===== src/rtl/lsu_control.sv =====
// Memory-access stage between execute and write-back: issues single-beat
// data-bus requests, builds store byte lanes and sign/zero-extends load data.
module lsu_control #(
  parameter int XLEN = 32
) (
  input  logic            i_clk,
  input  logic            i_rst,
  input  logic            i_valid,
  output logic            o_ready,
  input  logic            i_mem_ren,
  input  logic            i_mem_wen,
  input  logic [2:0]      i_funct3,
  input  logic [XLEN-1:0] i_addr,
  input  logic [XLEN-1:0] i_wdata,
  input  logic            i_reg_wena,
  output logic            o_req,
  output logic            o_we,
  output logic [XLEN-1:0] o_addr,
  output logic [XLEN-1:0] o_wdata,
  output logic [3:0]      o_wstrb,
  input  logic            i_gnt,
  input  logic            i_rsp_valid,
  input  logic [XLEN-1:0] i_rsp_data,
  input  logic            i_rsp_err,
  output logic            o_valid,
  input  logic            i_ready,
  output logic [XLEN-1:0] o_result,
  output logic            o_reg_wena,
  output logic            o_err
);

  typedef enum logic [1:0] {
    ST_IDLE = 2'd0,
    ST_REQ  = 2'd1,
    ST_WAIT = 2'd2,
    ST_DONE = 2'd3
  } state_t;

  state_t          state_r;
  logic [1:0]      size_r;
  logic            zext_r;
  logic [1:0]      offset_r;
  logic            is_store_r;
  logic            reg_wena_r;

  logic            is_mem_s;
  logic            misaligned_s;
  logic [3:0]      wstrb_s;
  logic [XLEN-1:0] wdata_s;
  logic            rsp_take_s;
  logic [XLEN-1:0] rsp_result_s;
  logic            rsp_err_s;
  logic            rsp_wena_s;

  // Picks the addressed byte/halfword out of a full read word and extends it.
  function automatic logic [XLEN-1:0] format_load(
    input logic [XLEN-1:0] data,
    input logic [1:0]      size,
    input logic            zext,
    input logic [1:0]      offset
  );
    logic [7:0]  byte_v;
    logic [15:0] half_v;
    byte_v = data[{offset, 3'b000} +: 8];
    half_v = data[{offset[1], 4'b0000} +: 16];
    case (size)
      2'b00:   format_load = {{(XLEN-8){~zext & byte_v[7]}}, byte_v};
      2'b01:   format_load = {{(XLEN-16){~zext & half_v[15]}}, half_v};
      default: format_load = data;
    endcase
  endfunction

  assign o_ready = (state_r == ST_IDLE);

  // Decode access size, alignment and store byte lanes of the offered instruction.
  always_comb begin
    is_mem_s     = i_mem_ren | i_mem_wen;
    misaligned_s = 1'b0;
    wstrb_s      = 4'b0000;
    wdata_s      = i_wdata;
    case (i_funct3[1:0])
      2'b00: begin
        misaligned_s = 1'b0;
        wstrb_s      = 4'b0001 << i_addr[1:0];
        wdata_s      = {4{i_wdata[7:0]}};
      end
      2'b01: begin
        misaligned_s = i_addr[0];
        wstrb_s      = 4'b0011 << i_addr[1:0];
        wdata_s      = {2{i_wdata[15:0]}};
      end
      default: begin
        misaligned_s = |i_addr[1:0];
        wstrb_s      = 4'b1111;
        wdata_s      = i_wdata;
      end
    endcase
  end

  // A response is consumed in WAIT, or in REQ when it coincides with the grant.
  always_comb begin
    rsp_take_s   = 1'b0;
    rsp_result_s = {XLEN{1'b0}};
    rsp_err_s    = 1'b0;
    rsp_wena_s   = 1'b0;
    if (state_r == ST_REQ) begin
      rsp_take_s = i_gnt & i_rsp_valid;
    end else if (state_r == ST_WAIT) begin
      rsp_take_s = i_rsp_valid;
    end else begin
      rsp_take_s = 1'b0;
    end
    if (i_rsp_err) begin
      rsp_result_s = {XLEN{1'b0}};
      rsp_err_s    = 1'b1;
      rsp_wena_s   = 1'b0;
    end else if (is_store_r) begin
      rsp_result_s = {XLEN{1'b0}};
      rsp_err_s    = 1'b0;
      rsp_wena_s   = 1'b0;
    end else begin
      rsp_result_s = format_load(i_rsp_data, size_r, zext_r, offset_r);
      rsp_err_s    = 1'b0;
      rsp_wena_s   = reg_wena_r;
    end
  end

  // Stage FSM with registered bus-request and write-back outputs.
  always_ff @(posedge i_clk) begin
    if (i_rst) begin
      state_r    <= ST_IDLE;
      size_r     <= 2'b00;
      zext_r     <= 1'b0;
      offset_r   <= 2'b00;
      is_store_r <= 1'b0;
      reg_wena_r <= 1'b0;
      o_req      <= 1'b0;
      o_we       <= 1'b0;
      o_addr     <= {XLEN{1'b0}};
      o_wdata    <= {XLEN{1'b0}};
      o_wstrb    <= 4'b0000;
      o_valid    <= 1'b0;
      o_result   <= {XLEN{1'b0}};
      o_reg_wena <= 1'b0;
      o_err      <= 1'b0;
    end else begin
      case (state_r)
        ST_IDLE: begin
          if (i_valid) begin
            size_r     <= i_funct3[1:0];
            zext_r     <= i_funct3[2];
            offset_r   <= i_addr[1:0];
            is_store_r <= i_mem_wen;
            reg_wena_r <= i_reg_wena;
            if (!is_mem_s) begin
              state_r    <= ST_DONE;
              o_valid    <= 1'b1;
              o_result   <= i_addr;
              o_reg_wena <= i_reg_wena;
              o_err      <= 1'b0;
            end else if (misaligned_s) begin
              state_r    <= ST_DONE;
              o_valid    <= 1'b1;
              o_result   <= {XLEN{1'b0}};
              o_reg_wena <= 1'b0;
              o_err      <= 1'b1;
            end else begin
              // Both enables set is an illegal encoding and behaves as a store.
              state_r <= ST_REQ;
              o_req   <= 1'b1;
              o_we    <= i_mem_wen;
              o_addr  <= {i_addr[XLEN-1:2], 2'b00};
              o_wdata <= i_mem_wen ? wdata_s : {XLEN{1'b0}};
              o_wstrb <= i_mem_wen ? wstrb_s : 4'b0000;
            end
          end
        end
        ST_REQ: begin
          if (i_gnt) begin
            o_req   <= 1'b0;
            state_r <= i_rsp_valid ? ST_DONE : ST_WAIT;
          end
        end
        ST_WAIT: begin
          if (i_rsp_valid) begin
            state_r <= ST_DONE;
          end
        end
        ST_DONE: begin
          if (i_ready) begin
            state_r <= ST_IDLE;
            o_valid <= 1'b0;
          end
        end
        default: begin
          state_r <= ST_IDLE;
          o_req   <= 1'b0;
          o_valid <= 1'b0;
        end
      endcase
      if (rsp_take_s) begin
        o_valid    <= 1'b1;
        o_result   <= rsp_result_s;
        o_err      <= rsp_err_s;
        o_reg_wena <= rsp_wena_s;
      end
    end
  end

endmodule


===== config.mk =====
export PLATFORM = asap7
export DESIGN_NAME = lsu_control
export DESIGN_NICKNAME = d
export VERILOG_FILES = /design/src/rtl/lsu_control.sv
export SDC_FILE = /design/constraint.sdc
export NUM_CORES = 1
export LEC_CHECK = 0
export BUFFER_PORTS_ARGS = -buffer_cell BUFx4_ASAP7_75t_R
export CELL_PAD_IN_SITES_DETAIL_PLACEMENT = 1
export CELL_PAD_IN_SITES_GLOBAL_PLACEMENT = 1
export CORE_ASPECT_RATIO = 1.1
export CORE_MARGIN = 1.2
export CORE_UTILIZATION = 44
export CORNER = WC
export DETAILED_ROUTE_END_ITERATION = 7
export PLACE_DENSITY_LB_ADDON = 0.1
export REMOVE_ABC_BUFFERS = 1
export SLEW_MARGIN = 20
export SYNTH_ARGS = -nofsm -noshare
export SYNTH_HDL_FRONTEND = slang
export SYNTH_SLANG_ARGS = --single-unit

===== constraint.sdc =====
# times in ps, capacitances in fF
create_clock -name i_clk -period 810 [get_ports i_clk]
set_clock_uncertainty 10 [all_clocks]
set_input_delay 0 -clock i_clk [delete_from_list [all_inputs] [get_ports i_clk]]
set_output_delay 0 -clock i_clk [all_outputs]
set_load 1 [all_outputs]

==> results of run 1 <==
## path summary, 6_finish.rpt
kind	start	end	slack (ps)
max	state_r[1]	o_wdata[9]	206
min	i_mem_wen	o_wstrb[0]	5
max reg2reg	state_r[1]	o_wdata[9]	206
min reg2reg	o_valid	o_valid	89
## power breakdown
group / total, uW / internal [uW] / switching (uW)
Clock: 77.6 / 34.4 / 43.1
Sequential: 160 / 150 / 9.64
Combinational: 146 / 83.0 / 61.9
Total: 384 / 268 / 115
## placed cells by master (no fill, tap or decap)
cell,instances
OA211x2_ASAP7_75t_R,80
OR3x1_ASAP7_75t_R,36
NOR3x1_ASAP7_75t_R,1
XNOR2x2_ASAP7_75t_R,1
AOI211x1_ASAP7_75t_R,2
INVx1_ASAP7_75t_R,130
AND3x1_ASAP7_75t_R,13
AO221x1_ASAP7_75t_R,8
BUFx4f_ASAP7_75t_R,1
AND4x1_ASAP7_75t_R,6
OA31x2_ASAP7_75t_R,16
NOR2x1_ASAP7_75t_R,7
TIELOx1_ASAP7_75t_R,2
AO21x1_ASAP7_75t_R,61
BUFx24_ASAP7_75t_R,1
INVx5_ASAP7_75t_R,2
BUFx12f_ASAP7_75t_R,2
AO222x2_ASAP7_75t_R,7
OR2x2_ASAP7_75t_R,14
DFFHQNx1_ASAP7_75t_R,112
AOI21x1_ASAP7_75t_R,9
AO21x2_ASAP7_75t_R,2
BUFx10_ASAP7_75t_R,1
BUFx4_ASAP7_75t_R,221
OAI22x1_ASAP7_75t_R,34
OR4x1_ASAP7_75t_R,1
AO32x1_ASAP7_75t_R,1
BUFx3_ASAP7_75t_R,3
INVx3_ASAP7_75t_R,1
BUFx5_ASAP7_75t_R,1
OAI21x1_ASAP7_75t_R,2
NAND2x1_ASAP7_75t_R,55
AND2x2_ASAP7_75t_R,68
AO22x1_ASAP7_75t_R,2
OA21x2_ASAP7_75t_R,25
BUFx6f_ASAP7_75t_R,3
BUFx2_ASAP7_75t_R,167
## kinds of logic (layout without fill, tap and decap cells)
group	count (synthesis)	in the layout	synth area share [%]
other	1	2	0.04534
DFF	112	112	33.85
buffers and inverters	260	533	16.17
xor gates and xnor gates	1	1	0.1662
AOI/OAI and AO/OA	249	249	31.36
and+or+nand+nor	201	201	18.41
## stage by stage
stage	hold WS (ps)	cells	setup WS [ps]	util (%)	total power (uW)
after floorplan	-18.68	696	-116.9	-	261.8
after global placement	30.98	1032	234.6	53.09	296.8
after detailed placement	32.03	1032	231.7	53.09	298.4
after CTS	0.1852	1196	207.0	59.13	382.3
after global routing	0.6416	1210	188.9	59.83	396.9
final	4.670	1210	206.0	59.83	384.1
## metal layers
metal | routed length [um] | vias to the layer above
M7 | 0 | -
M6 | 0 | 0
M5 | 121 | 0
M4 | 233 | 121
M3 | 1370 | 466
M2 | 1029 | 4375
M1 | - | 3236
## flip-flops by register name, indices dropped and copies added (netlist names)
| signal | cells |
|---|---|
| reg_wena_r | 1 |
| o_addr | 30 |
| o_result | 32 |
| o_valid | 1 |
| o_we | 1 |
| o_err | 1 |
| o_req | 1 |
| zext_r | 1 |
| size_r | 2 |
| o_wdata | 32 |
| is_store_r | 1 |
| state_r | 2 |
| offset_r | 2 |
| o_reg_wena | 1 |
| o_wstrb | 4 |
## Yosys cell counts, drive strengths merged
cell      n  area (um2)
AND2     68       5.949
AND3     13       1.137
AND4      6      0.6124
AO21     63       5.511
AO22      2      0.2624
AO221     8       1.166
AO222     7       1.225
AO32      1      0.1166
AOI21     9       1.050
AOI211    2      0.3499
BUF     129       9.871
DFFHQN  112       32.66
INV     131       5.730
NAND2    55       4.811
NOR2      7      0.6124
NOR3      1      0.1604
OA21     25       2.552
OA211    80       9.331
OA31     16       3.499
OAI21     2      0.2333
OAI22    34       4.957
OR2      14       1.225
OR3      36       3.149
OR4       1      0.1021
TIELO     1     0.04374
XNOR2     1      0.1604
## area by class of cell
class                      count  area share (%)
multi-input combinational    451           37.95
timing repair buffer         386           27.56
sequential                   112           25.71
inverter                     131           4.535
tap                          112           2.571
clock buffer                  14           1.435
clock inverter                 2          0.1607
tie                            2         0.06888
## critical path: cells and delay by family (launching register included)
kind / cells / cell delay (ps)
AND/OR/NAND/NOR: 3 / 176
AO/OA/AOI/OAI: 2 / 149
buffers and inverters: 2 / 121
flip-flops: 1 / 119
==> metrics.csv, run 1 <==
stage,metric,value,unit
clock_network,post_cts.repair.setup_buffers,0,
clock_network,h-tree-depth,3,
yosys,syn_inst,824,
routing,post_drt_via_cell_ratio,6.775,
floorplan,die_h,17.93,um
sta,finalSetupTns,0,ps
clock_network,cts.path.max_buffers,2,
global_route,maximum_number_of_pins_on_one_net_before_global_route_repair,77,
min_path,hold_crit_class,primary input to flip-flop,
cells_and_area,multiInputGateArea,48.20,um2
floorplan,initial_utilization,45.45,%
clock_network,path_clk_slew,49,ps
clock_network,cts_num_sinks,112,
setup_path,worstPathCellList,"AND3x1, NAND2x1, AO21x2, BUFx3, OAI22x1, BUFx2, AND2x2",
run_status,outcome,"finished, final reports clean",
setup_path,ff2ff_path_depth,7,
global_route,grt_pass1_vias,8275,
floorplan,floorplan.die.width,16.52,um
cells_and_area,layout-drive-gt1-share,56.10,%
sta,timing_max_transition_violations_final,0,
setup_path,critical_path.startpoint_type,flip-flop,
global_route,grt_first_pass_wirelength,4201,um
routing,route.detailed.drc,0,
power_and_ir_drop,cellPowerDensity,3024,nW/um2
flow_run,cap_violations,0,
setup_path,worstPathArrival,674,ps
yosys,synth.yosys.seq_area_share,33.85,%
routing,wire_per_inst,2.276,um
routing,drt.antenna.violating_nets,0,
floorplan,floorplan.io_pins,215,
global_route,grt.busiest_layer,M2,
setup_path,endpoint_kind,flip-flop,
min_path,min_path_cells,5,
cells_and_area,design.final.nets,1202,
setup_path,critical_path_required,880,ps
cells_and_area,area_growth_syn_to_layout,31.65,%
placed_design,globalplace.congestion,0.5323,
global_route,grt_overflow_total,0,
global_route,grt_util_m4,3.403,%
clock_network,cts_made_buffers,9,
yosys,post_synth_instance_area,96.48,um2
setup_path,path_max_fanout,24,
sta,total_of_endpoints_with_negative_setup_slack_in_the_final_report,0,
sta,minimum_clock_period,604.0,ps
clock_network,clock_tree_from_tritoncts,built,
floorplan,core_area,212.3,um2
sta,finalHoldViolations,0,
setup_path,worst_path_largest_cell_delay,119,ps
yosys,synth-warning-count,1,
clock_network,cts_hold_repair.buffers,148,
routing,first_pass_iters,4,
power_and_ir_drop,vdd_drop_max,1.037,mV
routing,routed_wl,2754,um
floorplan,placement_rows,56,
sta,timing.slew.headroom,20.68,%
yosys,synth.ff_latch_count,112,
cells_and_area,n_fill_cell,1631,
routing,drt_iter0_drc,227,
cells_and_area,final_area,127.0,um2
sta,max_freq,1656,MHz
setup_path,critPathSlowestCell,DFFHQNx1_ASAP7_75t_R,
placed_design,dpl-instance-area,112.7,um2
global_route,combined_global_route_utilization_of_all_metal_layers,11.06,%
placed_design,dp_hpwl,1839,um
clock_network,cts.repair.resized,0,
clock_network,clock_latency,100,ps
yosys,avgSynthCellArea,0.1171,um2
cells_and_area,sequential_cell_area,32.66,um2
placed_design,portBuffers,212,
cells_and_area,n_antenna_cell,0,
global_route,globalRoutem3Util,23.03,%
floorplan,design.die.area,296.2,um2
sta,worst-slew-pin-transition,253.8,ps
yosys,number_of_distinct_library_cell_variants_in_the_gate_level_netlist_after_synthesis,29,
sta,layout_worst_path_cycle_share,74.57,%
power_and_ir_drop,leakage_power_summed_over_all_cells,1.832,uW
clock_network,root_buffer,BUFx4_ASAP7_75t_R,
global_route,grt_use_m2,23.33,%
routing,route.vias.total,8198,
sta,unrepaired_setup_endpoints_after_global_routing,no,
setup_path,worst-setup-path-type,flip-flop to flip-flop,
Note: power is estimated with default switching activity, not from simulation.
==> run 2: changes to the inputs <==
Settings changed: ABC_AREA set to 1, CORE_UTILIZATION 44 to 41.
Clock period 810 ps to 596 ps, I/O delays scaled along.
==> run 2 against run 1 <==
Sequential share of layout area fell by 2.1 points; maximum frequency rose by 13%; synthesized cell count rose by 3.0%; core utilization fell by 0.37 points; largest cell class unchanged; largest power group is now combinational logic.
==> metrics.csv, run 2 <==
stage,metric,value,unit,change
sta,minimum_clock_period,533.1,ps,-70.84 ps
sta,worst-slew-pin-transition,202.0,ps,-51.78 ps
cells_and_area,layout_commonest_cell,BUFx2_ASAP7_75t_R,,
sta,timing.slew.headroom,36.86,%,+16 points
routing,route.vias.total,8660,,+5.6%
floorplan,core_area,233.1,um2,+9.8%
yosys,synth_largest_area_cell,DFFHQNx1_ASAP7_75t_R,,
yosys,top_cells_by_area_synth,"DFFHQNx1_ASAP7_75t_R, OA21x2_ASAP7_75t_R, OAI21x1_ASAP7_75t_R",,
routing,routed_wl,2911,um,+5.7%
routing,top_signal_layer_used,M5,,
power_and_ir_drop,clkPwrFrac,20.5,%,+0.3 points
cells_and_area,n_fill_cell,1908,,+17%
cells_and_area,sequential_cell_area,32.69,um2,about the same
setup_path,worst-setup-path-type,flip-flop to flip-flop,,
floorplan,design.die.area,317.9,um2,+7.3%
routing,m3WireLength,1493,um,+9.0%
setup_path,endpoint_kind,flip-flop,,
cells_and_area,final_area,138.6,um2,+9.1%
global_route,combined_global_route_utilization_of_all_metal_layers,11.14,%,+0.086 points
yosys,synth_top_cell_area_share,33.46,%,-0.39 points
floorplan,placement_rows,59,,+5.4%
flow_run,cap_violations,0,,unchanged
yosys,avgSynthCellArea,0.1150,um2,-1.8%
sta,max_freq,1876,MHz,+13%
clock_network,path_clk_slew,49,ps,about the same
clock_network,cts_num_sinks,112,,unchanged
floorplan,die_h,18.58,um,+3.6%
cells_and_area,layout.cells.most_common_list,"BUFx2_ASAP7_75t_R, BUFx4_ASAP7_75t_R, INVx1_ASAP7_75t_R, OA21x2_ASAP7_75t_R, DFFHQNx1_ASAP7_75t_R",,
cells_and_area,multiInputGateArea,53.26,um2,+10%
sta,unrepaired_setup_endpoints_after_global_routing,no,,
global_route,grt_first_pass_wirelength,4597,um,+9.4%
power_and_ir_drop,vdd_drop_max,1.662,mV,+60%
cells_and_area,layout-drive-gt1-share,53.86,%,-2.2 points
sta,whs,5.366,ps,+0.6961 ps
yosys,ys_async_sr_fraction,0,%,unchanged
floorplan,floorplan.io_pins,215,,unchanged
yosys,synth.cells.most_frequent,"INVx1_ASAP7_75t_R, DFFHQNx1_ASAP7_75t_R, OA21x2_ASAP7_75t_R",,
placed_design,portBuffers,212,,unchanged
cells_and_area,design.final.nets,1374,,+14%
clock_network,root_buffer,BUFx4_ASAP7_75t_R,,
routing,dr_wl_m4,213,um,-8.6%
sta,total_of_endpoints_with_negative_setup_slack_in_the_final_report,0,,unchanged
routing,route.detailed.drc,0,,unchanged
cells_and_area,area_growth_syn_to_layout,42.02,%,
routing,drt.antenna.violating_nets,0,,unchanged
clock_network,clock_tree_from_tritoncts,built,,
yosys,syn_inst,849,,+3.0%
routing,wire_per_inst,2.097,um,-7.9%
min_path,hold_crit_class,primary input to flip-flop,,
yosys,number_of_distinct_library_cell_variants_in_the_gate_level_netlist_after_synthesis,27,,-6.9%
floorplan,floorplan.die.width,17.11,um,+3.6%
power_and_ir_drop,fin_total_pwr,587.3,uW,+53%
power_and_ir_drop,leakage_power_summed_over_all_cells,1.999,uW,+9.2%
placed_design,globalplace.congestion,0.5342,,+0.36%
clock_network,h-tree-depth,3,,unchanged
power_and_ir_drop,seq_power_share,37.4,%,-4.3 points
clock_network,clock_latency,100,ps,about the same
clock_network,cts_made_buffers,9,,unchanged
power_and_ir_drop,switchingPower,193.8,uW,+69%
routing,drt_iter0_drc,97,,-57%
clock_network,cts.path.max_buffers,2,,unchanged
placed_design,dp_hpwl,1936,um,+5.3%
power_and_ir_drop,power.share.switching,33.00,%,+3.1 points
routing,first_pass_iters,4,,unchanged
routing,post_drt_via_cell_ratio,6.239,,-7.9%
yosys,synthMostInstantiatedCell,INVx1_ASAP7_75t_R,,
yosys,postSynth.topFlopCell,DFFHQNx1_ASAP7_75t_R,,
run_status,outcome,"finished, final reports clean",,
power_and_ir_drop,p_comb_share,42.1,%,+4.0 points
setup_path,timing.reg2reg.setup_slack,63,ps,-143 ps
setup_path,worstPathArrival,606,ps,-68 ps
routing,m2Wirelength,1094,um,+6.3%
sta,layout_worst_path_cycle_share,89.45,%,+15 points
yosys,synth.ff_latch_count,112,,unchanged
setup_path,critical_path.startpoint_type,flip-flop,,
yosys,synth.yosys.seq_area_share,33.46,%,-0.39 points
cells_and_area,biggestRegsByFlops,"o_result (32), o_wdata (32), o_addr (30)",,
setup_path,critical_path_required,669,ps,-211 ps
global_route,grt_overflow_total,0,,unchanged
floorplan,initial_utilization,41.87,%,-3.6 points
cells_and_area,n_antenna_cell,0,,unchanged
placed_design,dpl-instance-area,119.0,um2,+5.5%
yosys,post_synth_instance_area,97.60,um2,+1.2%
yosys,synth-warning-count,1,,unchanged
global_route,maximum_number_of_pins_on_one_net_before_global_route_repair,48,,-38%
setup_path,path_max_fanout,24,,unchanged
sta,finalHoldViolations,0,,unchanged
global_route,grt_pass1_vias,8919,,+7.8%
power_and_ir_drop,cellPowerDensity,4237,nW/um2,+40%
clock_network,post_cts.repair.setup_buffers,0,,unchanged
power_and_ir_drop,intPower,391.5,uW,+46%
sta,timing_max_transition_violations_final,0,,unchanged
[run 2: changes by cell type after synthesis, moves of 10 or more]
cell and change:
BUFx2_ASAP7_75t_R -74, OA21x2_ASAP7_75t_R +86, NAND2x1_ASAP7_75t_R -10, AOI21x1_ASAP7_75t_R +62, OR3x1_ASAP7_75t_R -36, AO21x1_ASAP7_75t_R -11, OAI22x1_ASAP7_75t_R -34, NOR2x1_ASAP7_75t_R +58
OA31x2_ASAP7_75t_R -16, OAI21x1_ASAP7_75t_R +77, OR2x2_ASAP7_75t_R -13, OA211x2_ASAP7_75t_R -77
[run 2: layout make-up]
class	count	area share, %
clock buffers	15	1.630
well taps	118	2.482
clock inverters	1	0.08415
flip-flops and latches	112	23.58
multi-input cells	530	38.42
repair buffers	463	28.94
tie cells	2	0.06311
inverters	147	4.796
[run 2: kinds of logic (layout without fill, tap and decap cells)]
logic type	Yosys count	after routing	share of synthesized area [%]
buf+inv	206	626	11.92
flops	112	112	33.46
simple gates	212	212	19.69
compound gates	318	318	34.88
other cells	1	2	0.04482
[run 2: through the flow]
step | instances | util, % | TNS, ps | setup WS, ps
after floorplan | 791 | - | -7702 | -144.8
after CTS | 1382 | 59.27 | 0 | 64.20
after detailed placement | 1135 | 51.03 | 0 | 100.9
final | 1388 | 59.46 | 0 | 62.85
after global placement | 1135 | 51.03 | 0 | 105.2
after global routing | 1388 | 59.46 | 0 | 42.18
[run 2: power groups by stage]
stage / registers (uW) / logic, uW / clock network, uW
floorplan: 230 / 145 / 0
global placement: 227 / 211 / 0
detailed placement: 228 / 211 / 0
CTS: 220 / 246 / 121
global route: 221 / 261 / 127
finish: 220 / 247 / 120
[run 2: repair_timing]
action                                 CTS  global route
gates resized for setup                  0             0
setup endpoints to repair                0             0
hold buffers                           231             6
endpoints found under the hold margin  107             6
[run 2: worst max-delay path, stage by stage, from the launching register on]
cell and delay [ps]:
DFFHQNx1_ASAP7_75t_R 131, INVx1_ASAP7_75t_R 59, AO21x1_ASAP7_75t_R 48, AOI21x1_ASAP7_75t_R 42
BUFx3_ASAP7_75t_R 96, AOI21x1_ASAP7_75t_R 30, BUFx2_ASAP7_75t_R 39, AOI21x1_ASAP7_75t_R 19
BUFx2_ASAP7_75t_R 32
[run 2: final timing paths]
path                    from           end  depth (start not counted)
hold / removal     i_addr[1]   offset_r[1]                          5
hold reg to reg    size_r[0]     size_r[0]                          1
setup reg to reg  state_r[0]  o_result[12]                          8
setup / recovery  state_r[0]  o_result[12]                          8
[run 2: routing by layer]
metal / up-vias / global-route usage, %
M7: - / 0
M6: 0 / 0
M5: 0 / 3.136
M4: 117 / 3.456
M3: 416 / 24.53
M2: 4607 / 22.69
M1: 3520 / -
==> run 3: changes to the inputs <==
Settings changed: CORE_MARGIN 1.2 to 1.
==> run 3 against run 2 <==
Combinational power is essentially flat; critical path type unchanged; sequential power barely moved; clock-buffer cell count fell by 2; via count hardly changed; design area is 0.40% lower; critical endpoint is now o_result[28]; die area decreased by 4.4%; hold slack worse by 2.8 ps; non-clock buffer count shrank 6; power decreased by 0.93%.
==> metrics.csv, run 3 (synthesis results as in run 2) <==
stage,metric,value,unit,change
run_status,outcome,"finished, final reports clean",,
sta,total_of_endpoints_with_negative_setup_slack_in_the_final_report,0,,unchanged
clock_network,cts.repair.resized,0,,unchanged
routing,route.detailed.drc,0,,unchanged
floorplan,floorplan.io_pins,215,,unchanged
routing,wire_per_inst,2.040,um,-2.7%
setup_path,sum_of_buffers_and_inverters_on_the_critical_path,4,,unchanged
global_route,maximum_number_of_pins_on_one_net_before_global_route_repair,50,,+4.2%
global_route,grt_overflow_total,0,,unchanged
setup_path,path_max_fanout,25,,+4.2%
placed_design,dp_hpwl,1890,um,-2.4%
cells_and_area,design.final.nets,1368,,-0.44%
setup_path,critical_path_required,667,ps,about the same
placed_design,placed_cells_incl_taps,1135,,unchanged
routing,m3WireLength,1489,um,-0.27%
setup_path,rr_startpoint,state_r[0],,
routing,routed_wl,2817,um,-3.2%
sta,timing_max_transition_violations_final,0,,unchanged
cells_and_area,finalNonFillerCells,1381,,-0.50%
global_route,grt_first_pass_wirelength,4487,um,-2.4%
placed_design,globalplace.congestion,0.5572,,+4.3%
clock_network,clock_tree_from_tritoncts,built,,
setup_path,worstPathCellList,"INVx1, AO21x1, AOI21x1, BUFx3, AOI21x1, BUFx2, AOI21x1, BUFx2",,
clock_network,root_buffer,BUFx4_ASAP7_75t_R,,
min_path,min_path_cells,6,,+1
global_route,combined_global_route_utilization_of_all_metal_layers,11.46,%,+0.32 points
cells_and_area,area_growth_syn_to_layout,41.45,%,
power_and_ir_drop,vdd_drop_max,1.685,mV,+1.4%
power_and_ir_drop,cellPowerDensity,4214,nW/um2,-0.54%
floorplan,initial_utilization,41.87,%,unchanged
clock_network,post_cts.repair.setup_buffers,0,,unchanged
min_path,hold_crit_class,primary input to flip-flop,,
routing,dr_wl_m4,232,um,+8.9%
clock_network,path_clk_slew,49,ps,about the same
cells_and_area,biggestRegsByFlops,"o_result (32), o_wdata (32), o_addr (30)",,
floorplan,floorplan.die.width,16.71,um,-2.3%
setup_path,worst_r2r_endpoint,o_result[28],,
floorplan,die_h,18.18,um,-2.2%
routing,drt_iter0_drc,105,,+8.2%
cells_and_area,layout-drive-gt1-share,53.60,%,-0.26 points
setup_path,worst_path_largest_cell_delay,131,ps,about the same
cells_and_area,layout_commonest_cell,BUFx2_ASAP7_75t_R,,
placed_design,portBuffers,212,,unchanged
routing,first_pass_iters,4,,unchanged
setup_path,critical_path.startpoint_type,flip-flop,,
sta,timing.slew.headroom,41.32,%,+4.5 points
power_and_ir_drop,fin_total_pwr,581.8,uW,-0.93%
clock_network,h-tree-depth,3,,unchanged
setup_path,worst-setup-path-type,flip-flop to flip-flop,,
clock_network,cts_hold_repair.buffers,230,,-0.43%
sta,finalHoldViolations,0,,unchanged
setup_path,endpoint_kind,flip-flop,,
sta,layout_worst_path_cycle_share,89.99,%,+0.54 points
min_path,hold-path-endpoint,o_result[0],,
floorplan,placement_rows,59,,unchanged
clock_network,cts.path.max_buffers,2,,unchanged
global_route,grt_pass1_vias,8887,,-0.36%
sta,finalSetupTns,0,ps,unchanged
setup_path,cp_common_cell,AOI21x1_ASAP7_75t_R,,
routing,route.vias.total,8668,,+0.092%
floorplan,core_area,233.1,um2,unchanged
min_path,worst_hold_startpoint,i_addr[0],,
cells_and_area,layout.cells.most_common_list,"BUFx2_ASAP7_75t_R, BUFx4_ASAP7_75t_R, INVx1_ASAP7_75t_R, OA21x2_ASAP7_75t_R, DFFHQNx1_ASAP7_75t_R",,
flow_run,cap_violations,0,,unchanged
clock_network,cts_made_buffers,9,,unchanged
routing,post_drt_via_cell_ratio,6.277,,+0.60%
floorplan,design.die.area,303.8,um2,-4.4%
clock_network,cts_num_sinks,112,,unchanged
sta,unrepaired_setup_endpoints_after_global_routing,no,,
setup_path,timing.reg2reg.setup_slack,60,ps,-3 ps
cells_and_area,n_antenna_cell,0,,unchanged
setup_path,ff2ff_path_depth,8,,unchanged
routing,drt.antenna.violating_nets,0,,unchanged
setup_path,worstPathArrival,608,ps,+2 ps
sta,worst-slew-pin-transition,187.8,ps,-14.27 ps
clock_network,clock_latency,100,ps,about the same
sta,minimum_clock_period,536.3,ps,+3.204 ps
setup_path,critical_path.top_delay_family,buffers and inverters,,
routing,m2Wirelength,1011,um,-7.6%
setup_path,critPathSlowestCell,DFFHQNx1_ASAP7_75t_R,,
power_and_ir_drop,leakage_power_summed_over_all_cells,1.993,uW,-0.34%
sta,max_freq,1864,MHz,-0.60%
setup_path,worst_setup_path_startpoint,state_r[0],,
-- run 3: cell count changes in the layout (fill, tap and decap cells not counted) --
cell,change
BUFx3_ASAP7_75t_R,-2
INVx5_ASAP7_75t_R,+1
BUFx4f_ASAP7_75t_R,-1
INVx6_ASAP7_75t_R,-1
BUFx2_ASAP7_75t_R,-6
BUFx5_ASAP7_75t_R,+1
INVx3_ASAP7_75t_R,+1
-- run 3: stage by stage --
step	worst slack (ps)	util, %	area, um2	hold slack (ps)
finish	59.65	59.22	138.1	2.546
global route	45.25	59.22	138.1	0.8255
CTS	69.22	59.19	138.0	0.1324
detailed placement	112.7	51.04	119.0	43.51
global placement	120.5	51.04	119.0	43.26
floorplan	-144.8	-	92.61	-18.68
-- run 3: worst reg2reg max path, delay by kind of cell, from the launching register on --
family / cells / stage delay [ps]
buffers and inverters: 4 / 224
DFF: 1 / 131
AOI/OAI and AO/OA: 4 / 153
-- run 3: area by class of cell --
type / instances / area, um2
Tie cell: 2 / 0.08748
Inverter: 147 / 6.648
Multi-Input combinational cell: 530 / 53.26
Tap cell: 118 / 3.441
Clock inverter: 2 / 0.1750
Timing Repair Buffer: 457 / 39.69
Fill cell: 1883 / 95.06
Sequential cell: 112 / 32.69
Clock buffer: 13 / 2.070
-- run 3: worst max path at each step --
stage	to	slack, ps	cells after the start
2_1_floorplan	o_addr[10]	-145	4
3_3_place_gp	o_result[6]	120	7
3_5_place_dp	o_result[6]	113	7
4_1_cts	o_result[16]	69	8
5_1_grt	o_result[22]	45	8
6_report	o_result[28]	60	8
-- run 3: where the power goes --
| part | total [uW] | internal, uW | switching (uW) |
|---|---|---|---|
| clock | 116 | 56.0 | 60.4 |
| sequential | 220 | 208 | 11.4 |
| combinational | 246 | 123 | 121 |
-- run 3: layer usage --
| layer | vias up | GRT usage [%] | part of all wire, % |
|---|---|---|---|
| M1 | 3507 | - | - |
| M2 | 4647 | 22.83 | 36 |
| M3 | 405 | 25.95 | 53 |
| M4 | 109 | 4.027 | 8.2 |
| M5 | 0 | 2.419 | 2.9 |
| M6 | 0 | 0 | 0 |
| M7 | - | 0 | 0 |
